===== src/rtl/mux_pkg.sv =====
// Shared types for the 4:1 channel arbiter: FSM states, hold-counter width, sel mapping.
// Pure definitions, no timing or backpressure of its own.
package mux_pkg;

  localparam int unsigned MAX_HOLD_DEFAULT = 8;
  localparam int          HOLD_W           = 8;

  typedef enum logic {
    ST_IDLE = 1'b0,
    ST_OWN  = 1'b1
  } state_e;

  // The downstream mux wires its select bits swapped, so owner index is bit-reversed.
  function automatic logic [1:0] sel_map(input logic [1:0] idx);
    return {idx[0], idx[1]};
  endfunction

endpackage


===== src/rtl/mux_arbiter_if.sv =====
// Request/grant bundle between the requesters and the channel arbiter.
// Requesters hold req high until done; the arbiter answers with registered gnt/sel/busy.
interface mux_arbiter_if;

  logic [3:0] req;
  logic [3:0] gnt;
  logic [1:0] sel;
  logic       busy;

  modport master (output req, input gnt, input sel, input busy);
  modport slave  (input req, output gnt, output sel, output busy);

endinterface


===== src/rtl/rr_pick.sv =====
// Combinational round-robin search: first set req bit at or after start, wrapping 3->0.
// With excl_en the index just before start (the current owner) is skipped; zero latency.
module rr_pick (
  input  logic [3:0] req,
  input  logic [1:0] start,
  input  logic       excl_en,
  output logic       found,
  output logic [1:0] idx
);

  logic [1:0] cand;

  always_comb begin
    found = 1'b0;
    idx   = start;
    cand  = start;
    for (int k = 0; k < 4; k++) begin
      cand = start + 2'(k);
      if (!found && req[cand] && !(excl_en && (k == 3))) begin
        found = 1'b1;
        idx   = cand;
      end
    end
  end

endmodule


===== src/rtl/mux_arbiter.sv =====
// Round-robin owner arbiter for a shared 4:1 channel with hold-limit pre-emption.
// One cycle req-to-gnt; owner released on req drop or after MAX_HOLD cycles if others wait.
module mux_arbiter
  import mux_pkg::*;
#(
  parameter int unsigned MAX_HOLD = MAX_HOLD_DEFAULT
) (
  input logic          clk,
  input logic          rst_n,
  mux_arbiter_if.slave bus
);

  localparam logic [HOLD_W-1:0] HOLD_LIMIT = HOLD_W'(MAX_HOLD);

  state_e            state_q, state_d;
  logic [3:0]        gnt_q, gnt_d;
  logic [1:0]        sel_q, sel_d;
  logic              busy_q, busy_d;
  logic [HOLD_W-1:0] hold_q, hold_d;
  logic [1:0]        last_q, last_d;

  logic       pick_found;
  logic [1:0] pick_idx;
  logic [1:0] pick_start;
  logic       pick_excl;
  logic       owner_req;

  // While owning, last_q is the owner, so starting at last_q+1 and excluding
  // the final slot covers both the idle search and the hand-over search.
  assign pick_start = last_q + 2'd1;
  assign pick_excl  = (state_q == ST_OWN);
  assign owner_req  = bus.req[last_q];

  rr_pick u_rr_pick (
    .req     (bus.req),
    .start   (pick_start),
    .excl_en (pick_excl),
    .found   (pick_found),
    .idx     (pick_idx)
  );

  always_comb begin
    state_d = state_q;
    gnt_d   = gnt_q;
    sel_d   = sel_q;
    busy_d  = busy_q;
    hold_d  = hold_q;
    last_d  = last_q;

    case (state_q)
      ST_IDLE: begin
        if (pick_found) begin
          state_d = ST_OWN;
          gnt_d   = 4'b0001 << pick_idx;
          sel_d   = sel_map(pick_idx);
          busy_d  = 1'b1;
          hold_d  = 8'd1;
          last_d  = pick_idx;
        end
      end
      ST_OWN: begin
        if (!owner_req || (hold_q == HOLD_LIMIT)) begin
          if (pick_found) begin
            gnt_d  = 4'b0001 << pick_idx;
            sel_d  = sel_map(pick_idx);
            busy_d = 1'b1;
            hold_d = 8'd1;
            last_d = pick_idx;
          end else if (!owner_req) begin
            state_d = ST_IDLE;
            gnt_d   = 4'b0000;
            busy_d  = 1'b0;
            hold_d  = '0;
          end
        end else begin
          hold_d = hold_q + 8'd1;
        end
      end
      default: begin
        state_d = ST_IDLE;
        gnt_d   = 4'b0000;
        busy_d  = 1'b0;
        hold_d  = '0;
      end
    endcase
  end

  always_ff @(posedge clk) begin
    if (!rst_n) begin
      state_q <= ST_IDLE;
      gnt_q   <= 4'b0000;
      sel_q   <= 2'b00;
      busy_q  <= 1'b0;
      hold_q  <= '0;
      last_q  <= 2'd3;
    end else begin
      state_q <= state_d;
      gnt_q   <= gnt_d;
      sel_q   <= sel_d;
      busy_q  <= busy_d;
      hold_q  <= hold_d;
      last_q  <= last_d;
    end
  end

  assign bus.gnt  = gnt_q;
  assign bus.sel  = sel_q;
  assign bus.busy = busy_q;

endmodule


===== src/flat_wrapper.sv =====
// flat-port wrapper written by rule: the top's interface ports become plain ports
module mux_arbiter_flat import mux_pkg::*;
#(
  parameter int unsigned MAX_HOLD = MAX_HOLD_DEFAULT
)
  (clk, rst_n, bus_req, bus_gnt, bus_sel, bus_busy);
  mux_arbiter_if bus_i ();
  input logic clk;
  input logic rst_n;
  input wire logic [$bits(bus_i.req)-1:0] bus_req;
  output wire logic [$bits(bus_i.gnt)-1:0] bus_gnt;
  output wire logic [$bits(bus_i.sel)-1:0] bus_sel;
  output wire logic [$bits(bus_i.busy)-1:0] bus_busy;
  assign bus_i.req = bus_req;
  assign bus_gnt = bus_i.gnt;
  assign bus_sel = bus_i.sel;
  assign bus_busy = bus_i.busy;
  mux_arbiter #(.MAX_HOLD(MAX_HOLD)) u_core (.clk(clk), .rst_n(rst_n), .bus(bus_i));
endmodule

===== config.mk =====
export PLATFORM = asap7
export DESIGN_NAME = mux_arbiter_flat
export DESIGN_NICKNAME = d
export VERILOG_FILES = /design/src/rtl/mux_pkg.sv /design/src/rtl/mux_arbiter_if.sv /design/src/rtl/rr_pick.sv /design/src/rtl/mux_arbiter.sv /design/src/flat_wrapper.sv
export SDC_FILE = /design/constraint.sdc
export NUM_CORES = 1
export LEC_CHECK = 0
export BUFFER_PORTS_ARGS = -buffer_cell BUFx3_ASAP7_75t_R
export CAP_MARGIN = 20
export CORE_MARGIN = 0.75
export CORE_UTILIZATION = 41
export CORNER = WC
export DETAILED_ROUTE_END_ITERATION = 10
export MAX_ROUTING_LAYER = M5
export SETUP_SLACK_MARGIN = 30.0
export SLEW_MARGIN = 20
export SYNTH_ARGS = -nofsm -noshare
export SYNTH_HDL_FRONTEND = slang
export SYNTH_SLANG_ARGS = --single-unit
export TNS_END_PERCENT = 10

===== constraint.sdc =====
# times in ps, capacitances in fF
create_clock -name clk -period 600 [get_ports clk]
set_clock_uncertainty 10 [all_clocks]
set_input_delay 30 -clock clk [delete_from_list [all_inputs] [get_ports clk]]
set_output_delay 30 -clock clk [all_outputs]
set_load 2 [all_outputs]

# [Word level (Yosys, flattened, before mapping)]
# Index checks and enable logic that the tools add are counted.
[classes] addsub=5 multipliers=0 div=0 order_cmp=5 n_eq_ne=5 shifts=1 muxes=43 bitwise=1 n_reduce_logical=12
[op_table] operator="8-bit 2-to-1 mux" n=4
[op_table] operator="1-bit 2-to-1 mux" n=17
[op_table] operator="4-bit 2-to-1 mux" n=4
[op_table] operator="8-bit case mux with 2 select lines" n=1
[op_table] operator="2-bit by 3-bit less-than comparator with 1-bit output, second input constant" n=5
[op_table] operator="2-bit 2-to-1 mux" n=7
[op_table] operator="1-bit binary-select mux with 2-bit select" n=5
[op_table] operator="8-bit by 1-bit adder with 8-bit output, second input constant" n=1
[op_table] operator="8-bit by 4-bit equality test with 1-bit output, second input constant" n=1
[op_table] operator="2-bit case mux with 2 select lines" n=2
[op_table] operator="4-bit case mux with 2 select lines" n=1
[op_table] operator="1-bit logical NOT" n=5
[op_table] operator="2-bit by 1-bit adder with 2-bit output, second input constant" n=2
[op_table] operator="2-bit adder, second input constant" n=2
[op_table] operator="1-bit logical AND" n=4
[op_table] operator="4-bit != test, second input constant" n=1
[op_table] operator="1-bit case mux with 2 select lines" n=2
[op_table] operator="1-bit by 2-bit left shift with 4-bit output, first input constant" n=1
[op_table] operator="3-bit != test, second input constant" n=1
[op_table] operator="3-bit AND reduction" n=1
[op_table] operator="2-bit by 1-bit != test with 1-bit output, second input constant" n=1
[op_table] operator="2-bit != test, second input constant" n=1
[op_table] operator="2-bit AND reduction" n=1
[op_table] operator="1-bit logical OR" n=1
[op_table] operator="1-bit NOT" n=1
[totals] reg_bits=18 latchBits=0 mem_bits_rw=0 romBits=0 word_cells=78 memories=0

# [Logic depth before layout (Yosys ltp)]
# Gate-level depths: netlist of the first run.
[depth] depth_word=18 ltp_mapped=10 depth_no_buf=7

# [Cells and area by module]
# From an unflattened synthesis of the first run, not the netlist that was laid out.
[unflattened] hier_cells=171 hier_area_um2=19.537
[modules_own_cells] module="mux_arbiter" n_inst=1 cells_each=131 area_per_inst_um2=15.790 seq_area_each_um2=5.249
[modules_own_cells] module="rr_pick" n_inst=1 cells_each=40 area_per_inst_um2=3.747 seq_area_each_um2=0.000

# [Worst setup path after synthesis of the first run]
# Ideal clock, no wire load.
[synth_path] kind="register to register" startpoint="register u_core.last_q[1]" endpoint="register u_core.gnt_q[3] (netlist: u_core.bus.gnt[3])" setup_time_ps=29.8 arrival_ps=471.1 slack_ps=89.1 path_stages_with_launch=9 period_less_slack_ps=510.9 path_cell_list="DFFHQNx1 > BUFx6f > AND2x2 > AO21x1 > OR4x2 > AO21x1 > AO32x1 > OR3x1 > OAI22x1"
[synth_via] elab_chain_cells=18
[synth_lines] element="from (decl)" line_no="mux_arbiter.sv:20" rtl="logic [1:0] last_q, last_d;"
[synth_lines] element="from (signal assigned)" line_no="mux_arbiter.sv:102" rtl="last_q <= last_d;"
[synth_lines] element="parallel branches: the longest is 18 deep, another holds 2-bit by 1-bit adder with 2-bit output"
[synth_lines] element="to (signal assigned)" line_no="mux_arbiter.sv:98" rtl="gnt_q <= gnt_d;"
[synth_lines] element="to (decl)" line_no="mux_arbiter.sv:16" rtl="logic [3:0] gnt_q, gnt_d;"
# Several ways; the timed one is not identified. The select of a mux whose other input is x is not followed.
# A chain may end at the register's enable or synchronous reset.

# [Worst setup path in the final report of the first run]
[layout_path] startpoint="register u_core.last_q[1]" endpoint="register u_core.gnt_q[2] (netlist: u_core.bus.gnt[2])"
# The elaborated chain is that of the path after synthesis.

==> results of run 1 <==
-- state kept, by name (all words and copies together) (netlist names) --
name              cells
u_core.bus.busy       1
u_core.bus.gnt        4
u_core.bus.sel        2
u_core.hold_q         8
u_core.last_q         2
u_core.pick_excl      1
-- cell type report --
type / instances / share of cell area, %
Inverter: 20 / 4.744
Timing Repair Buffer: 14 / 6.175
Sequential cell: 18 / 27.11
Multi-Input combinational cell: 100 / 53.31
Clock buffer: 4 / 1.732
Tap cell: 46 / 6.928
-- layer usage --
metal	part of all wire (%)	wire (um)	up-vias	track usage, %
M1	-	-	527	-
M5	1.0	3	0	1.604
M2	45	132	645	14.46
M3	47	138	46	11.26
M6	0	0	0	-
M7	0	0	-	-
M4	6.2	18	4	1.714
-- cell usage in the layout (no fill, tap or decap), types with 2 or more instances in the layout --
cell / instances
INVx1: 19
AND2x2: 11
OA211x2: 4
BUFx2: 5
OA21x2: 9
AO21x1: 9
NAND2x1: 6
AO32x1: 2
BUFx3: 12
NOR2x1: 8
OAI21x1: 4
OAI22x1: 5
DFFHQNx1: 18
AND3x1: 8
XNOR2x2: 2
OR2x2: 3
OR3x1: 12
OR5x1: 2
AOI21x1: 2
OR4x1: 2
-- logic make-up after synthesis --
group | after synthesis | share of synthesized area (%)
AO/OA/AOI/OAI | 39 | 25.72
XOR/XNOR | 3 | 2.792
buffers and inverters | 27 | 9.645
flip-flops | 18 | 30.46
AND/OR/NAND/NOR | 58 | 31.39
-- power breakdown --
part	total, mW	internal, mW	switching, mW
Sequential	0.0480	0.0404	0.00754
Clock	0.0157	0.00639	0.00930
Combinational	0.0719	0.0360	0.0358
-- final timing paths --
kind	slack [ps]	cells past startpoint	endpoint
max	71	7	u_core.bus.gnt[2]
min	8	3	u_core.hold_q[0]
max reg2reg	71	7	u_core.bus.gnt[2]
min reg2reg	67	1	u_core.bus.gnt[1]
-- worst reg2reg max path: stages, from the launching register on --
cell      delay [ps]
DFFHQNx1         117
INVx1             50
AO21x1            44
OR4x2             89
AO21x1            49
AO32x1            65
OR3x1             62
OAI22x1           26
-- metrics by stage --
stage,power (mW),hold slack [ps],worst slack [ps],utilization [%],instance area [um2]
after global placement,0.1209,65.34,84.75,47.50,18.95
after detailed placement,0.1212,65.00,77.14,47.50,18.95
final,0.1356,8.334,71.23,48.52,19.36
after CTS,0.1360,9.618,72.27,48.52,19.36
after floorplan,0.1123,51.05,89.08,-,17.23
after global routing,0.1420,6.608,55.00,48.52,19.36
==> reports/metrics.json, run 1 <==
{
  "drtAntennaViolNets": 0,
  "final.period_utilization_pct": 88.13,
  "grt_start_max_net_pins": 11,
  "max_stage_delay_ps": 117,
  "clock_sinks": 18,
  "post_synth_num_cell_types": 33,
  "slew-limit-headroom_pct": 59.59,
  "synthDominantAreaCellType": "DFFHQNx1",
  "post-route-min-period_ps": 528.8,
  "grt_overflow": 0,
  "post-synth-top-count-cell": "INVx1",
  "critical_path.cell_chain": "INVx1, AO21x1, OR4x2, AO21x1, AO32x1, OR3x1, OAI22x1",
  "instances_no_fill": 202,
  "fp_rows": 23,
  "cts_hold_buffers": 1,
  "ir_worst_vdd_v": 0.001692,
  "clk_transition_reported_paths_ps": 54,
  "worstPathBufferInverterCount": 1,
  "share_of_post_route_cells_with_drive_strength_above_1_pct": 33.97,
  "die_w_um": 7.983,
  "htreeDepth": 1,
  "grt.total_usage_pct": 7.789,
  "startpoint": "u_core.last_q[1]",
  "syn-instance-count": 145,
  "max_freq_mhz": 1891,
  "syn_to_final_growth_pct": 12.35,
  "synthTopCellsByArea": "DFFHQNx1 30%, OR3x1 6.1%, AND2x2 5.6%",
  "setup_fix_buffers_added_after_clock_tree_synthesis": 0,
  "routed_via_density": 6.050,
  "timing.max_cap.violations": 0,
  "clkLatencyLatePin_ps": 69,
  "critical_path_peak_fanout": 7,
  "worst_setup_path_start_kind": "flop",
  "aggregate_negative_setup_slack_ps": 0,
  "cts_root_buffer": "BUFx2",
  "placement.io_buffers": 12,
  "synthFlopType": "DFFHQNx1",
  "tritoncts": "built",
  "core_um2": 39.91,
  "worst-setup-path-type": "reg2reg",
  "timing.critical_path.to_type": "flop",
  "async_flop_share_pct": 0,
  "synth_warnings": 1,
  "drt_wl_total_um": 292,
  "io_pins": 13,
  "synth_top_cells_by_count": "19 x INVx1, 18 x DFFHQNx1, 12 x OR3x1",
  "vias": 1222,
  "min_from": "rst_n",
  "num-fill-cells": 222,
  "tightestPinTransition_ps": 129.3,
  "worstPathRequired_ps": 641,
  "path_common_cell": "AO21x1",
  "syn_area_cell_um2": 0.1189,
  "mapped_cell_area_um2": 17.23,
  "synth-seq-area-share_pct": 30.46,
  "layout.nets": 163,
  "power.static_leakage_nw": 227.9,
  "timing_max_transition_violations_final": 0,
  "min_path_type": "in2reg",
  "antenna-diode-count": 0,
  "netlist.area_leader.share_pct": 30.46,
  "cts_resized": 0,
  "avgRoutedWirePerCell_um": 1.446,
  "worst_path_dominant_cell_family": "compound AO/OA/AOI/OAI gates",
  "synth_nets": 151,
  "regArea_um2": 5.249,
  "drt_pass1_iterations": 2,
  "yosys_register_bits": 18,
  "grt_pass1_wl_um": 511,
  "placedCellCount": 197,
  "hold_violations": 0,
  "detailedRoute.firstIterationViolations": 27,
  "crit_slowest_cell": "DFFHQNx1",
  "die_area_um2": 63.73,
  "crit-reg2reg-launch": "u_core.last_q[1]",
  "setup_viol": 0,
  "arrival_ps": 570,
  "powerDensity_mw_per_mm2": 7003,
  "dp.final_hpwl_um": 229.6,
  "initial_utilization_pct": 43.19,
  "grt_pass1_vias": 1142,
  "outcome": "finished clean",
  "finalWeightedCongestion": 0.5332,
  "grt_setup_unrepaired": "false",
  "drc": 0,
  "die_height_um": 7.983,
  "cts_made_buffers": 3,
  "multiInputGateArea_um2": 10.32,
  "clockBufferDepth": 2
}
(Power assumes the default switching activity.)
==> run 2: changes to the inputs <==
--- a/config.mk
+++ b/config.mk
@@ -9,3 +9,2 @@
 export CAP_MARGIN = 20
-export CORE_MARGIN = 0.75
 export CORE_UTILIZATION = 41
==> constraint.sdc (replaced) <==
# times in ps, capacitances in fF
create_clock -name clk -period 600 [get_ports clk]
set_clock_uncertainty 10 [all_clocks]
set_input_delay 90 -clock clk [delete_from_list [all_inputs] [get_ports clk]]
set_output_delay 90 -clock clk [all_outputs]
set_load 2 [all_outputs]
==> reports/metrics.json, run 2 (same netlist as run 1, synthesis figures left out) <==
{
  "drt_wl_total_um": 306,
  "syn_to_final_growth_pct": 11.93,
  "grt_start_max_net_pins": 11,
  "layout.nets": 162,
  "io_pins": 13,
  "largest_register": "u_core.hold_q",
  "grt.total_usage_pct": 7.523,
  "drt_pass1_iterations": 2,
  "avgRoutedWirePerCell_um": 1.522,
  "detailedRoute.firstIterationViolations": 35,
  "die_height_um": 8.483,
  "routed_length_on_m3_um": 147,
  "vias": 1252,
  "finalWeightedCongestion": 0.5160,
  "clkLatencyLatePin_ps": 70,
  "post-route-min-period_ps": 530.9,
  "num-fill-cells": 225,
  "initial_utilization_pct": 43.19,
  "grt_pass1_wl_um": 511,
  "grt_overflow": 0,
  "max_stage_delay_ps": 118,
  "grt_pass1_vias": 1177,
  "critical_path.cell_chain": "INVx1, AO21x1, OR4x2, AO21x1, AO32x1, OR3x1, OAI22x1",
  "tightestPinTransition_ps": 128.8,
  "worstPathBufferInverterCount": 1,
  "die_area_um2": 71.96,
  "final_common_cell": "INVx1",
  "holdWs_ps": 40.04,
  "htreeDepth": 1,
  "multiInputGateArea_um2": 10.32,
  "most-common-layout-cells": "19 x INVx1, 18 x DFFHQNx1, 12 x OR3x1, 12 x BUFx3, 11 x AND2x2",
  "cts_root_buffer": "BUFx2",
  "routed_via_density": 6.229,
  "drtAntennaViolNets": 0,
  "clockBufferDepth": 2,
  "placement.io_buffers": 12,
  "dp.final_hpwl_um": 232.7,
  "fp_rows": 23,
  "clock_sinks": 18,
  "outcome": "finished clean",
  "cts_made_buffers": 3,
  "final.period_utilization_pct": 88.49,
  "timing.critical_path.to_type": "flop",
  "clk_transition_reported_paths_ps": 54,
  "top_layer": "M5",
  "tritoncts": "built",
  "timing_max_transition_violations_final": 0,
  "worst_setup_path_start_kind": "flop",
  "share_of_post_route_cells_with_drive_strength_above_1_pct": 33.55,
  "powerDensity_mw_per_mm2": 7046,
  "largest_register_ffs": 8,
  "setup_fix_buffers_added_after_clock_tree_synthesis": 0,
  "min_path_type": "in2reg",
  "max_freq_mhz": 1883,
  "power.static_leakage_nw": 226.9,
  "aggregate_negative_setup_slack_ps": 0,
  "timing.max_cap.violations": 0,
  "antenna-diode-count": 0,
  "worst_path_dominant_cell_family": "compound AO/OA/AOI/OAI gates",
  "ir_worst_vdd_v": 0.001765,
  "instances_no_fill": 201,
  "rrSetupSlack_ps": 69,
  "core_um2": 39.91,
  "setup_viol": 0,
  "regArea_um2": 5.249,
  "hold_violations": 0,
  "worst-setup-path-type": "reg2reg",
  "design_power_total_mw": 0.1359,
  "slew-limit-headroom_pct": 59.75,
  "m2Wirelength_um": 133,
  "layout.core_utilization_pct": 48.34,
  "cts_resized": 0,
  "critical_path_peak_fanout": 7,
  "path_common_cell": "AO21x1",
  "worstPathRequired_ps": 638,
  "grt_setup_unrepaired": "false",
  "drc": 0,
  "die_w_um": 8.483,
  "arrival_ps": 569,
  "crit_slowest_cell": "DFFHQNx1",
  "placedCellCount": 197,
  "cts_hold_buffers": 0,
  "wire_length_on_m4_um": 19
}
## run 2: cell type report
type	count	share of cell area [%]
Tap cell	46	6.954
Clock buffer	4	1.738
Inverter	20	4.762
Timing Repair Buffer	13	5.820
Sequential cell	18	27.21
Multi-Input combinational cell	100	53.51
## run 2: worst paths after layout
check	from	cells after the start	end
worst max-delay path	u_core.last_q[1]	7	u_core.bus.gnt[3]
worst min-delay path	rst_n	2	u_core.hold_q[0]
worst max register to register	u_core.last_q[1]	7	u_core.bus.gnt[3]
worst min register to register	u_core.bus.gnt[3]	1	u_core.bus.gnt[3]
## run 2: power breakdown
part | switching, mW | internal (mW)
clock network | 0.00951 | 0.00639
logic | 0.0359 | 0.0359
registers | 0.00761 | 0.0404
## run 2: layer usage
metal  vias to the layer above  track usage, %
M3                          47           11.05
M7                           -               -
M4                           9           1.965
M2                         671           13.29
M5                           0           1.812
M1                         525               -
M6                           0               -
## run 2: through the flow
step           cell area [um2]  worst slack, ps
6_report                 19.29            69.07
5_1_grt                  19.29            48.67
4_1_cts                  19.29            68.26
3_5_place_dp             18.95            79.69
3_3_place_gp             18.95            84.24
2_1_floorplan            17.23            89.08
## run 2: worst reg2reg max path: stages (launching register included)
cell and delay (ps):
DFFHQNx1 118, INVx1 50, AO21x1 43, OR4x2 89
AO21x1 49, AO32x1 64, OR3x1 61, OAI22x1 25
==> run 3: changes to the inputs <==
PLACE_DENSITY = 0.72   (was default)
==> reports/metrics.json, run 3 (same netlist as run 1, synthesis figures left out) <==
{
  "clockBufferDepth": 2,
  "final.period_utilization_pct": 90.99,
  "startpoint": "u_core.last_q[1]",
  "cts_made_buffers": 3,
  "placedCellCount": 197,
  "slew-limit-headroom_pct": 56.65,
  "syn_to_final_growth_pct": 11.93,
  "routed_length_on_m3_um": 134,
  "power_report.internal_total_mw": 0.08274,
  "dp.final_hpwl_um": 227.5,
  "ir_worst_vdd_v": 0.001333,
  "antenna-diode-count": 0,
  "grt_start_max_net_pins": 11,
  "holdWs_ps": 45.93,
  "timing_max_transition_violations_final": 0,
  "grt_setup_unrepaired": "false",
  "finalWeightedCongestion": 0.5040,
  "cts_hold_buffers": 0,
  "routed_via_density": 6.398,
  "aggregate_negative_setup_slack_ps": 0,
  "critical_path_peak_fanout": 9,
  "drtAntennaViolNets": 0,
  "die_w_um": 8.483,
  "powerDensity_mw_per_mm2": 7005,
  "instances_no_fill": 201,
  "clockPowerShare_pct": 11.2,
  "final_common_cell": "INVx1",
  "worst-setup-path-type": "reg2reg",
  "worst_slack_ps": 54.08,
  "min_path_type": "in2reg",
  "clk_transition_reported_paths_ps": 51,
  "post-route-min-period_ps": 545.9,
  "crit-reg2reg-launch": "u_core.last_q[1]",
  "detailedRoute.firstIterationViolations": 45,
  "max_freq_mhz": 1832,
  "swShare_pct": 38.60,
  "seq_power_share_pct": 36.0,
  "clock_sinks": 18,
  "postPlaceCellArea_um2": 18.95,
  "avgRoutedWirePerCell_um": 1.443,
  "setup_fix_buffers_added_after_clock_tree_synthesis": 0,
  "grt_pass1_vias": 1174,
  "hold_violations": 0,
  "timing.max_cap.violations": 0,
  "arrival_ps": 586,
  "path_common_cell": "OR3x1",
  "largest_register": "u_core.hold_q",
  "worst_setup_path_start_kind": "flop",
  "die_height_um": 8.483,
  "clkLatencyLatePin_ps": 67,
  "multiInputGateArea_um2": 10.32,
  "regArea_um2": 5.249,
  "layout.core_utilization_pct": 48.34,
  "outcome": "finished clean",
  "share_of_post_route_cells_with_drive_strength_above_1_pct": 33.55,
  "grt_overflow": 0,
  "initial_utilization_pct": 43.19,
  "placement.io_buffers": 12,
  "min_from": "rst_n",
  "wire_length_on_m4_um": 19,
  "drc": 0,
  "drt_wl_total_um": 290,
  "die_area_um2": 71.96,
  "design_power_total_mw": 0.1351,
  "rrSetupSlack_ps": 54,
  "max_stage_delay_ps": 126,
  "worstPathRequired_ps": 640,
  "crit_slowest_cell": "DFFHQNx1",
  "io_pins": 13,
  "grt.total_usage_pct": 7.065,
  "most-common-layout-cells": "19 x INVx1, 18 x DFFHQNx1, 12 x OR3x1, 12 x BUFx3, 11 x AND2x2",
  "fp_rows": 23,
  "layout.nets": 162,
  "htreeDepth": 1,
  "tritoncts": "built",
  "num-fill-cells": 215,
  "vias": 1286,
  "power.static_leakage_nw": 226.9,
  "m2Wirelength_um": 128,
  "cts_root_buffer": "BUFx2",
  "power.net_switching_mw": 0.05215,
  "core_um2": 39.91,
  "finish.instance_area_um2": 19.29,
  "setup_viol": 0,
  "cts_resized": 0,
  "drt_pass1_iterations": 2,
  "critical_path.cell_chain": "BUFx2, NAND2x1, OA211x2, OR3x1, AO21x1, AO32x1, OR3x1, OAI22x1",
  "grt_pass1_wl_um": 491,
  "largest_register_ffs": 8,
  "timing.critical_path.to_type": "flop",
  "tightestPinTransition_ps": 138.7,
  "comb_power_share_pct": 52.8,
  "dp_slack_ps": 59.59
}
## run 3: cell counts in the layout (fill, tap and decap cells not counted)
No cell type changed its count.
## run 3: power groups by stage
| stage | registers [mW] | logic, mW | clock network, mW |
|---|---|---|---|
| detailed placement | 0.0499 | 0.0713 | 0 |
| global route | 0.0491 | 0.0746 | 0.0167 |
| finish | 0.0486 | 0.0714 | 0.0152 |
| CTS | 0.0485 | 0.0715 | 0.0155 |
| global placement | 0.0496 | 0.0708 | 0 |
| floorplan | 0.0466 | 0.0656 | 0 |
## run 3: area by class of cell
cell class	instances	area share, %
Sequential cell	18	27.21
Timing Repair Buffer	13	5.820
Tap cell	46	6.954
Multi-Input combinational cell	100	53.51
Clock buffer	4	1.738
Inverter	20	4.762
## run 3: worst paths after layout
| path | end | cells past startpoint |
|---|---|---|
| worst max-delay path | u_core.bus.gnt[2] | 8 |
| worst min-delay path | u_core.hold_q[0] | 2 |
| worst max register to register | u_core.bus.gnt[2] | 8 |
| worst min register to register | u_core.bus.gnt[1] | 1 |
## run 3: per-layer routing
metal	vias to the layer above	share of wire, %	track usage (%)
M1	525	-	-
M2	702	44	12.97
M3	53	46	10.13
M4	6	6.6	1.191
M5	0	2.1	2.125
M6	0	0	-
M7	-	0	-
## run 3: worst max-delay path: cells and delay by family (launching register included)
family / cells / cell delay [ps]
AO/OA/AOI/OAI: 4 / 203
AND/OR/NAND/NOR: 3 / 131
flip-flops: 1 / 126
buffers and inverters: 1 / 56
